### src/rtl/oled_mode_switcher.sv
// oled_mode_switcher: hands the OLED I2C pins to one page generator at a time, switching only between transactions
module oled_mode_switcher #(
    parameter int          N_CH       = 3,
    parameter int          MODE_W     = 2,
    parameter logic [3:0]  IDLE_CODE  = 4'd0,
    parameter int          GAP_CYCLES = 16,
    parameter int          TIMEOUT    = 1000000
) (
    input  logic                clk,
    input  logic                rst,
    input  logic [MODE_W-1:0]   mode_req,
    input  logic                trig_in,
    output logic [N_CH-1:0]     ch_trig,
    output logic [N_CH-1:0]     ch_en,
    input  logic [N_CH-1:0]     ch_sda_o,
    input  logic [N_CH-1:0]     ch_sda_t,
    input  logic [N_CH-1:0]     ch_scl_t,
    output logic [N_CH-1:0]     ch_sda_i,
    input  logic [N_CH-1:0]     ch_done_send_data,
    input  logic [N_CH-1:0]     ch_done_init,
    input  logic [4*N_CH-1:0]   ch_state_i2c,
    output logic                sda_o,
    output logic                sda_t,
    output logic                scl_t,
    input  logic                sda_i,
    output logic                done_send_data,
    output logic                done_init,
    output logic [3:0]          state_i2c,
    output logic [MODE_W-1:0]   active_mode,
    output logic                busy,
    output logic                abort_pulse
);

    typedef enum logic [1:0] {ACTIVE, DRAIN, GAP, START} state_t;

    localparam logic [N_CH-1:0]  ONE      = {{(N_CH-1){1'b0}}, 1'b1};
    localparam logic [MODE_W:0]  N_LIM    = (MODE_W+1)'(N_CH);
    localparam logic [31:0]      GAP_LAST = 32'(GAP_CYCLES - 1);
    localparam logic [31:0]      TO_LAST  = 32'(TIMEOUT - 1);

    state_t              state, state_next;
    logic [MODE_W-1:0]   active, active_next, target, target_next;
    logic [31:0]         gap_cnt, gap_next, to_cnt, to_next;
    logic                abort_next;
    logic                req_ok, bus_idle, in_gap;
    logic [N_CH-1:0]     sel;

    assign req_ok   = {1'b0, mode_req} < N_LIM;
    assign sel      = ONE << active;
    assign in_gap   = state == GAP;
    assign bus_idle = ch_state_i2c[{active, 2'b00} +: 4] == IDLE_CODE && ch_scl_t[active] && ch_sda_t[active];

    // Output mux: owner drives the pins except during the guard gap, where the bus is forced released
    always_comb begin
        sda_o          = in_gap | ch_sda_o[active];
        sda_t          = in_gap | ch_sda_t[active];
        scl_t          = in_gap | ch_scl_t[active];
        done_send_data = !in_gap && ch_done_send_data[active];
        done_init      = !in_gap && ch_done_init[active];
        state_i2c      = in_gap ? IDLE_CODE : ch_state_i2c[{active, 2'b00} +: 4];
        ch_trig        = (state == START || (state == ACTIVE && trig_in)) ? sel : '0;
        ch_sda_i       = sda_i ? '1 : ~sel;
        busy           = state != ACTIVE;
        active_mode    = active;
    end

    // Next-state: drain the owner's transfer, release the bus for a gap, then redraw on the new owner
    always_comb begin
        state_next  = state;
        active_next = active;
        target_next = target;
        gap_next    = gap_cnt;
        to_next     = to_cnt;
        abort_next  = 1'b0;
        case (state)
            ACTIVE: if (req_ok && mode_req != active) begin
                target_next = mode_req;
                state_next  = DRAIN;
                to_next     = '0;
            end
            DRAIN: begin
                if (req_ok) target_next = mode_req;
                if (req_ok && mode_req == active) begin
                    state_next = ACTIVE;
                end else if (bus_idle) begin
                    state_next = GAP;
                    gap_next   = '0;
                end else if (to_cnt == TO_LAST) begin
                    state_next = GAP;
                    gap_next   = '0;
                    abort_next = 1'b1;
                end else begin
                    to_next = to_cnt + 32'd1;
                end
            end
            GAP: if (gap_cnt == GAP_LAST) begin
                state_next  = START;
                active_next = target;
            end else begin
                gap_next = gap_cnt + 32'd1;
            end
            default: state_next = ACTIVE;
        endcase
    end

    // State register; enable is precomputed from next state so it is never multi-hot
    always_ff @(posedge clk or negedge rst) begin
        if (!rst) begin
            state       <= ACTIVE;
            active      <= '0;
            target      <= '0;
            gap_cnt     <= '0;
            to_cnt      <= '0;
            ch_en       <= ONE;
            abort_pulse <= 1'b0;
        end else begin
            state       <= state_next;
            active      <= active_next;
            target      <= target_next;
            gap_cnt     <= gap_next;
            to_cnt      <= to_next;
            ch_en       <= (state_next == GAP) ? '0 : ONE << active_next;
            abort_pulse <= abort_next;
        end
    end

endmodule

### config.mk
export PLATFORM = asap7
export DESIGN_NAME = oled_mode_switcher
export DESIGN_NICKNAME = d
export VERILOG_FILES = /design/src/rtl/oled_mode_switcher.sv
export SDC_FILE = /design/constraint.sdc
export NUM_CORES = 1
export LEC_CHECK = 0
export ABC_AREA = 1
export BUFFER_PORTS_ARGS = -buffer_cell BUFx2_ASAP7_75t_R
export CAP_MARGIN = 15
export CORE_UTILIZATION = 38
export CORNER = TC
export CTS_CLUSTER_DIAMETER = 30
export DETAILED_ROUTE_END_ITERATION = 12
export PLACE_DENSITY = 0.63
export SLEW_MARGIN = 20
export SYNTH_ARGS = -nofsm -noshare
export SYNTH_HDL_FRONTEND = slang
export SYNTH_SLANG_ARGS = --single-unit
### constraint.sdc
# times in ps, capacitances in fF
create_clock -name clk -period 410 [get_ports clk]
set_input_delay 61.5 -clock clk [delete_from_list [all_inputs] [get_ports clk]]
set_output_delay 61.5 -clock clk [all_outputs]
set_load 0.5 [all_outputs]
==> results.toml, run 1 <==
[status]
outcome = "completed"

[floorplan]
die_area_um2 = 329
start_util_pct = 38.6
die_w_um = 18.1
die_h_um = 18.1
ioPinCount = 55
core_um2 = 256
std_cell_rows = 59

[global_route]
grt_usage_pct = 7.63
grt_first_pass_wirelength_um = 3240
grt_max_degree = 34
overflow = 0
grt_pass1_vias = 6822

[cells_and_area]
nets = 1009
diodes = 0
design_area_um2 = 110
syn_to_final_growth_pct = 10.9
layout-drive-gt1-share_pct = 16.8

[synthesis]
ys.warnings.count = 1
syn_inst = 851
async_flop_share_pct = 100
synth_most_common_cell = "NAND2x1"
synth_seq_cells = 74
synth_top_area_share_pct = 28.4
ys_types = 31
yosys-top-cells-count = "NAND2x1, NOR2x1, INVx1"
avgSynthCellArea_um2 = 0.116
ys_seq_area_share_pct = 28.4
synthFlopType = "DFFASRHQNx1"
synth_area_leaders = "DFFASRHQNx1, NAND2x1, NOR2x1, OAI21x1, INVx1"
synth.cell_area_um2 = 98.9
yosysTopAreaCell = "DFFASRHQNx1"

[placed_design]
gp_congestion = 0.566
portBuffers = 54
place_hpwl_um = 1520
place_area_um2 = 108

[drt]
num_vias = 7182
first_pass_iters = 3
drc = 0
wl_um = 1970
viasPerCell = 6.54
ant_nets = 0
drtIter0Drc = 106
routedWlPerCell_um = 1.79

[sta]
slew_viol_final = 0
rsz0062_at_grt = "false"
slew-limit-headroom_pct = 67.2
fin_worst_skew_ps = 4.48
clock.fmax_mhz = 2620
period_needed_ps = 382
finalHoldViolations = 0
setup_viol = 0
finalCritPeriodShare_pct = 93.2
worst_hold_slack_ps = 7.60
tns_ps = 0
tightest_slew_ps = 105

[worst_setup_path]
start_kind = "flop"
critPathArrivalTime_ps = 321
worstSetupPathType = "flop to output pin"
worst-endpoint-required_ps = 349
crit_fanout = 11
critPathCaptureType = "output pin"

[clock_tree]
cts_made_buffers = 9
cts_hold_buf = 0
tritoncts = "done"
cts_max_level = 3
root_buffer = "BUFx4"
cts_buffer_depth = 2
clock_latency_ps = 65
path_clk_slew_ps = 26
clock-sinks = 74

[pwr]
p_leak_nw = 81.9
ir_drop_uv = 4650
power_uw = 552
powerDensity_nw_per_um2 = 5030

[job]
drv_cap = 0

[worst_hold_path]
hp-class = "input pin to async pin"
==> final timing paths <==
check                      slack (ps)                 endpoint                      from  cells past startpoint
setup / recovery                   28                done_init  active_mode[1]$_DFF_PN0_                      6
hold / removal                      8   to_cnt[19]$_DFFE_PN0P_                       rst                      1
setup reg to reg                   54   gap_cnt[4]$_DFFE_PN0P_    to_cnt[18]$_DFFE_PN0P_                     11
hold reg to reg                    65   gap_cnt[0]$_DFFE_PN0P_    gap_cnt[0]$_DFFE_PN0P_                      1
max in group asynchronous         308  gap_cnt[12]$_DFFE_PN0P_                       rst                      2
min in group clk                   21    target[1]$_DFFE_PN0P_               mode_req[1]                      2
==> report_power, final <==
group / internal (mW) / switching [mW] / leakage [nW]
clock network: 0.0638 / 0.0841 / 2.13
logic: 0.0745 / 0.165 / 69.1
registers: 0.147 / 0.0173 / 10.6
total: 0.286 / 0.266 / 81.9
==> registers in the layout, summed over array words and instances (netlist names) <==
| register | flops |
|---|---|
| ch_en | 3 |
| target | 2 |
| active_mode | 2 |
| gap_cnt | 32 |
| to_cnt | 32 |
| abort_pulse | 1 |
| state | 2 |
==> metrics by stage <==
| stage | instances | utilization, % | worst slack (ps) |
|---|---|---|---|
| 5_1_grt | 1099 | 42.8 | 15.3 |
| 6_report | 1099 | 42.8 | 28.0 |
| 4_1_cts | 1099 | 42.8 | 25.9 |
| 3_5_place_dp | 1083 | 42.1 | 58.5 |
| 2_1_floorplan | 924 | - | 80.5 |
| 3_3_place_gp | 1083 | 42.1 | 62.1 |
==> timing repair <==
action	in CTS	in global routing
resized for setup	1	0
setup endpoints to repair	2	0
setup buffers	0	0
==> layout by cell type, fill, tap and decap left out <==
| master | n |
|---|---|
| AO21x1 | 26 |
| BUFx10 | 1 |
| OR3x1 | 11 |
| OA21x2 | 9 |
| TIEHIx1 | 74 |
| BUFx2 | 54 |
| OA211x2 | 1 |
| INVx4 | 2 |
| INVx1 | 112 |
| XNOR2x2 | 2 |
| AO22x1 | 2 |
| AOI21x1 | 25 |
| NOR3x1 | 14 |
| INVx3 | 3 |
| AND4x1 | 13 |
| XOR2x2 | 7 |
| NOR2x1 | 117 |
| BUFx3 | 17 |
| AND3x1 | 43 |
| INVx2 | 1 |
| OR5x1 | 1 |
| OR4x1 | 1 |
| BUFx4 | 9 |
| NOR2x2 | 3 |
| AND2x2 | 44 |
| NAND2x2 | 4 |
| OR2x2 | 3 |
| NAND2x1 | 205 |
| BUFx8 | 1 |
| OAI21x1 | 71 |
| INVx6 | 1 |
| DFFASRHQNx1 | 74 |
| BUFx6f | 3 |
| NAND3x1 | 26 |
| AO221x1 | 1 |
==> kinds of logic after synthesis <==
group,share of synthesized area (%)
buffers and inverters,8.59
flip-flops,28.4
XOR/XNOR,1.46
other,0.0442
AND/OR/NAND/NOR,46.5
AO/OA/AOI/OAI,15.1
==> worst max-delay path, cell delays in order, from the launching register on <==
cell and delay [ps]:
DFFASRHQNx1 86, INVx2 47, NOR2x1 29, AO22x1 33, AO21x1 22, AND2x2 19, BUFx2 18
==> per-layer routing <==
metal,routed length (um),track usage [%]
M7,0,0
M3,1030,16.4
M4,114,1.38
M5,66,2.07
M2,750,17.1
M6,0,0
==> area by class of cell <==
cell class,instances,area [um^2]
Clock buffer,11,1.30
Clock inverter,5,0.437
Fill cell,1392,147
Inverter,114,5.03
Multi-Input combinational cell,629,62.3
Sequential cell,74,28.1
Tap cell,118,3.44
Tie cell,74,3.24
Timing Repair Buffer,74,5.86
(Power assumes the default switching activity.)
==> run 2: changes to the inputs <==
Settings changed: PLACE_DENSITY 0.63 to 0.65, RECOVER_POWER set to 25.
Clock period 410 ps to 310 ps, I/O delays scaled along.
==> run 2 against run 1 <==
Effect of this change:
- the run now ends with setup timing unresolved
- clock power rose by 31%
- worst setup slack got worse by 47 ps
- sequential cell count did not move
- count of clock-buffer cells in the layout fell by 1
- final cell count rose by 10%
- final area rose by 13%
- power rose by 57%
- via count rose by 5.5%
- sequential power rose by 28%
- register-to-register slack got worse by 73 ps
- die area did not move
- critical endpoint is now state_i2c[1]
- highest routed layer unchanged
==> results.toml, run 2 (synthesis gave the netlist of run 1 again) <==
[sta]
slew_viol_final = 0
setup_viol = 80
setup_slack_ps = -18.7
period_needed_ps = 329
fin_worst_skew_ps = 5.51
slew-limit-headroom_pct = 58.5
worst_hold_slack_ps = 6.00
clock.fmax_mhz = 3040
tightest_slew_ps = 133
finalHoldViolations = 0
finalCritPeriodShare_pct = 106
rsz0062_at_grt = "true"

[drt]
ant_nets = 0
viasPerCell = 6.25
drc = 0
wl_um = 2130
drtIter0Drc = 99
first_pass_iters = 3
routedWlPerCell_um = 1.75
num_vias = 7576

[placed_design]
place_hpwl_um = 1630
post-place-ws_ps = -2.21
portBuffers = 54
gp_congestion = 0.569

[worst_setup_path]
critPathCaptureType = "output pin"
critPathArrivalTime_ps = 282
worst-endpoint-required_ps = 264
worstSetupPathType = "flop to output pin"
r2r_slack_ps = -19
path_cells = "BUFx6f -> BUFx12f -> BUFx3 -> OAI21x1 -> AOI21x1 -> BUFx3 -> NOR2x1 -> BUFx2"
cpPeakStageDelay_ps = 63
critPathMostFrequentCell = "BUFx3"
crit_fanout = 9
start_kind = "flop"
crit_path_top_delay_cell = "DFFASRHQNx1"

[floorplan]
die_w_um = 18.1
ioPinCount = 55
die_area_um2 = 329
std_cell_rows = 59
die_h_um = 18.1
core_um2 = 256
start_util_pct = 38.6

[global_route]
grt_max_degree = 30
grt-busiest-layer = "M3"
grt_pass1_vias = 7165
grt_usage_pct = 8.05
grt_use_m4_pct = 1.39
grtUsagem3_pct = 18.4
use_m2_pct = 16.9
overflow = 0
grt_first_pass_wirelength_um = 3390

[worst_hold_path]
hp-class = "input pin to flop"

[clock_tree]
cts_max_level = 3
root_buffer = "BUFx4"
cts_buffer_depth = 2
clock_latency_ps = 67
clock-sinks = 74
tritoncts = "done"
path_clk_slew_ps = 26
cts_made_buffers = 9

[cells_and_area]
syn_to_final_growth_pct = 25.7
nets = 1122
seqCellArea_um2 = 28.1
diodes = 0
multi_input_area_um2 = 64.5
layout-drive-gt1-share_pct = 28.6
final_util_pct = 48.5
layout_commonest_cell = "NAND2x1"
num-fill-cells = 1357
top_regs = "gap_cnt: 32 flops, to_cnt: 32 flops, ch_en: 3 flops"
final_cell_mix = "NAND2x1, NOR2x1, BUFx3"

[pwr]
powerDensity_nw_per_um2 = 6970
seqPwrFrac_pct = 24.2
p_int_uw = 461
power_frac_clock_pct = 22.4
switching_power_uw = 405
power_uw = 867
power.share.combinational_pct = 53.4
p_leak_nw = 111
ir_drop_uv = 4030
switching_share_pct = 46.7

[job]
drv_cap = 0

[status]
failed_checks = "setup timing"
outcome = "finished with violations"
## run 2: worst paths after layout
| kind | from | to | cells after the start |
|---|---|---|---|
| worst min register to register | target[0]$_DFFE_PN0P_ | active_mode[0]$_DFF_PN0_ | 1 |
| worst min-delay path | mode_req[1] | target[1]$_DFFE_PN0P_ | 2 |
| max in group asynchronous | rst | gap_cnt[31]$_DFFE_PN0P_ | 3 |
| worst max register to register | active_mode[0]$_DFF_PN0_ | gap_cnt[27]$_DFFE_PN0P_ | 12 |
| worst max-delay path | active_mode[0]$_DFF_PN0_ | state_i2c[1] | 8 |
| min in group asynchronous | rst | to_cnt[20]$_DFFE_PN0P_ | 2 |
## run 2: area by class of cell
type / instances / area share [%]
Multi-Input combinational cell: 629 / 51.9
Sequential cell: 74 / 22.6
Timing Repair Buffer: 187 / 14.4
Inverter: 114 / 4.10
Tap cell: 118 / 2.77
Tie cell: 74 / 2.60
Clock buffer: 10 / 0.903
Clock inverter: 6 / 0.785
## run 2: routing by layer
layer | part of all wire [%] | vias up | routed length [um]
M6 | 0 | 0 | 0
M5 | 3.1 | 0 | 65
M3 | 55 | 264 | 1170
M7 | 0 | - | 0
M1 | - | 3070 | -
M4 | 5.7 | 70 | 122
M2 | 36 | 4172 | 766
## run 2: power groups by stage
stage	sequential, mW	combinational [mW]	clock (mW)
after floorplan	0.220	0.297	0
after CTS	0.210	0.435	0.199
final	0.210	0.463	0.194
after global placement	0.216	0.388	0
after global routing	0.211	0.483	0.207
after detailed placement	0.216	0.389	0
## run 2: metrics by stage
stage / std cells / cell area, um^2 / setup TNS, ps
after detailed placement: 1157 / 116 / -12.2
final: 1212 / 124 / -972
after CTS: 1197 / 122 / -603
after floorplan: 924 / 103 / -513
after global routing: 1212 / 124 / -1746
after global placement: 1157 / 116 / -2.20
## run 2: repair_timing
action / 4_1_cts / 5_1_grt
cloned: 4 / 2
endpoints found under the hold margin: 22 / 1
resized for setup: 39 / 15
hold buffers: 1 / 1
endpoints found under the setup margin: 32 / 80
setup buffers: 19 / 12
pin swaps: 9 / 4
## run 2: worst max-delay path: cells and delay by family, from the launching register on
kind / cells / cell delay (ps)
compound gates: 2 / 29
buf+inv: 5 / 112
flops: 1 / 63
simple gates: 1 / 8
==> run 3: changes to the inputs <==
Settings changed: ABC_AREA 1 to unset, ABC_CLOCK_PERIOD_IN_PS set to 310.
==> run 3 against run 2 <==
Effect of this change:
- the flow still finishes with violations (setup timing)
- clock skew decreased by 1.2 ps
- critical path depth grew 1
- highest routed layer unchanged
- synthesized cell count down 40%
- worst setup slack got worse by 13 ps
- area after synthesis down 31%
- global-route usage increased by 0.85 points
- sequential share of layout area grew 7.2 points
- combinational power down 11%
==> results.toml, run 3 <==
[global_route]
overflow = 0
grt_first_pass_wirelength_um = 2700
use_m2_pct = 18.5
grt_usage_pct = 8.89
grt_max_degree = 52
grt_use_m4_pct = 1.95
grt_pass1_vias = 5884
grt-busiest-layer = "M3"
grtUsagem3_pct = 19.7

[sta]
finalCritPeriodShare_pct = 110
tightest_slew_ps = 110
setup_slack_ps = -31.5
fin_worst_skew_ps = 4.33
rsz0062_at_grt = "true"
slew_viol_final = 0
clock.fmax_mhz = 2930
slew-limit-headroom_pct = 65.5
finalHoldViolations = 0
setup_viol = 79
period_needed_ps = 341

[placed_design]
portBuffers = 54
place_hpwl_um = 1210
place_area_um2 = 88.7
gp_congestion = 0.603

[worst_setup_path]
r2r_slack_ps = -31
worst-endpoint-required_ps = 357
critPathCaptureType = "flop"
critPathArrivalTime_ps = 389
start_kind = "flop"
worstSetupPathType = "flop to flop"
crit_fanout = 16

[cells_and_area]
nets = 817
final_cell_mix = "BUFx3, DFFASRHQNx1, TIEHIx1"
layout_commonest_cell = "BUFx3"
design_area_um2 = 94.1
syn_to_final_growth_pct = 38.2
diodes = 0
top_regs = "gap_cnt: 32 flops, to_cnt: 32 flops, ch_en: 3 flops"
layout-drive-gt1-share_pct = 39.7

[drt]
viasPerCell = 6.83
ant_nets = 0
wl_um = 1650
first_pass_iters = 4
drc = 0
num_vias = 6048
drtIter0Drc = 164
routedWlPerCell_um = 1.86

[clock_tree]
path_clk_slew_ps = 24
cts_max_level = 3
tritoncts = "done"
cts_buffer_depth = 2
root_buffer = "BUFx4"
clock-sinks = 74
cts_made_buffers = 9
clock_latency_ps = 64

[pwr]
power_uw = 804
p_leak_nw = 88.8
ir_drop_uv = 3230
powerDensity_nw_per_um2 = 8550

[synthesis]
ys.warnings.count = 1
avgSynthCellArea_um2 = 0.133
yosys-top-cells-count = "DFFASRHQNx1, AO21x1, INVx1"
ys_seq_area_share_pct = 41.2
synth_top_area_share_pct = 41.2
synth_seq_cells = 74
synthFlopType = "DFFASRHQNx1"
async_flop_share_pct = 100
ys_types = 29
yosysTopAreaCell = "DFFASRHQNx1"
synth_most_common_cell = "DFFASRHQNx1"
synth_area_leaders = "DFFASRHQNx1, AO21x1, OR3x1, OAI21x1, OR4x1"
syn_inst = 511
synth.cell_area_um2 = 68.1

[job]
drv_cap = 0

[floorplan]
ioPinCount = 55
std_cell_rows = 49
core_um2 = 176
die_h_um = 15.4
die_area_um2 = 237
die_w_um = 15.4
start_util_pct = 38.6

[worst_hold_path]
hp-class = "input pin to async pin"

[status]
failed_checks = "setup timing"
outcome = "finished with violations"
-- run 3: worst max-delay path, stage by stage, from the launching register on --
cell and delay (ps):
DFFASRHQNx1 63, BUFx6f 26, BUFx6f 22, AND2x4 24, AO22x2 29, AND4x2 26, AO221x2 49, NAND2x2 21
BUFx6f 26, AO32x2 32
-- run 3: stage by stage --
| step | worst slack [ps] | TNS, ps | instances | hold WS (ps) | utilization [%] |
|---|---|---|---|---|---|
| global route | -37.3 | -2302 | 886 | 7.93 | 53.3 |
| global placement | -52.3 | -1505 | 841 | 66.6 | 50.2 |
| CTS | -30.1 | -1390 | 880 | 9.33 | 52.9 |
| finish | -31.5 | -1744 | 886 | 9.26 | 53.3 |
| floorplan | -74.0 | -1974 | 584 | 19.8 | - |
| detailed placement | -56.0 | -1667 | 841 | 67.2 | 50.2 |
-- run 3: worst paths after layout --
check,startpoint,end,depth (start not counted)
hold reg to reg,to_cnt[29]$_DFFE_PN0P_,to_cnt[29]$_DFFE_PN0P_,2
setup reg to reg,active_mode[1]$_DFF_PN0_,gap_cnt[30]$_DFFE_PN0P_,9
hold / removal,rst,gap_cnt[2]$_DFFE_PN0P_,2
setup / recovery,active_mode[1]$_DFF_PN0_,gap_cnt[30]$_DFFE_PN0P_,9
min in group clk,mode_req[0],target[0]$_DFFE_PN0P_,3
max in group asynchronous,rst,to_cnt[22]$_DFFE_PN0P_,3
-- run 3: cell families (layout without fill, tap and decap cells) --
logic type                after synthesis  in the layout  synth area share [%]
AOI/OAI and AO/OA                     157            158                  24.9
other                                   1             74                0.0642
and+or+nand+nor                       197            197                  27.2
DFF                                    74             74                  41.2
xor gates and xnor gates                1              1                 0.235
buffers and inverters                  81            284                  6.40
-- run 3: power by group --
group          switching (mW)  total [mW]  internal [mW]
Combinational           0.222       0.413          0.191
Sequential            0.00951       0.196          0.187
Clock                   0.101       0.195         0.0941
-- run 3: timing repair --
action | in CTS | in global routing
setup buffers | 22 | 5
hold buffers | 1 | 0
pin swaps | 32 | 15
gates resized for setup | 24 | 8
endpoints found under the setup margin | 82 | 80
cloned | 2 | 1
hold endpoints to repair | 22 | 0
-- run 3: final cells by class --
| class | count | area, um^2 |
|---|---|---|
| fillers | 913 | 82.3 |
| multi-input cells | 356 | 36.7 |
| flip-flops and latches | 74 | 28.1 |
| repair buffers | 213 | 19.1 |
| tie cells | 74 | 3.24 |
| well taps | 98 | 2.86 |
| inverters | 56 | 2.49 |
| clock buffers | 12 | 1.50 |
| clock inverters | 3 | 0.248 |
-- run 3: per-layer routing --
metal / vias up / wire length (um)
M2: 3287 / 557
M5: 0 / 63
M3: 361 / 890
M7: - / 0
M4: 81 / 134
M6: 0 / 0
M1: 2319 / -
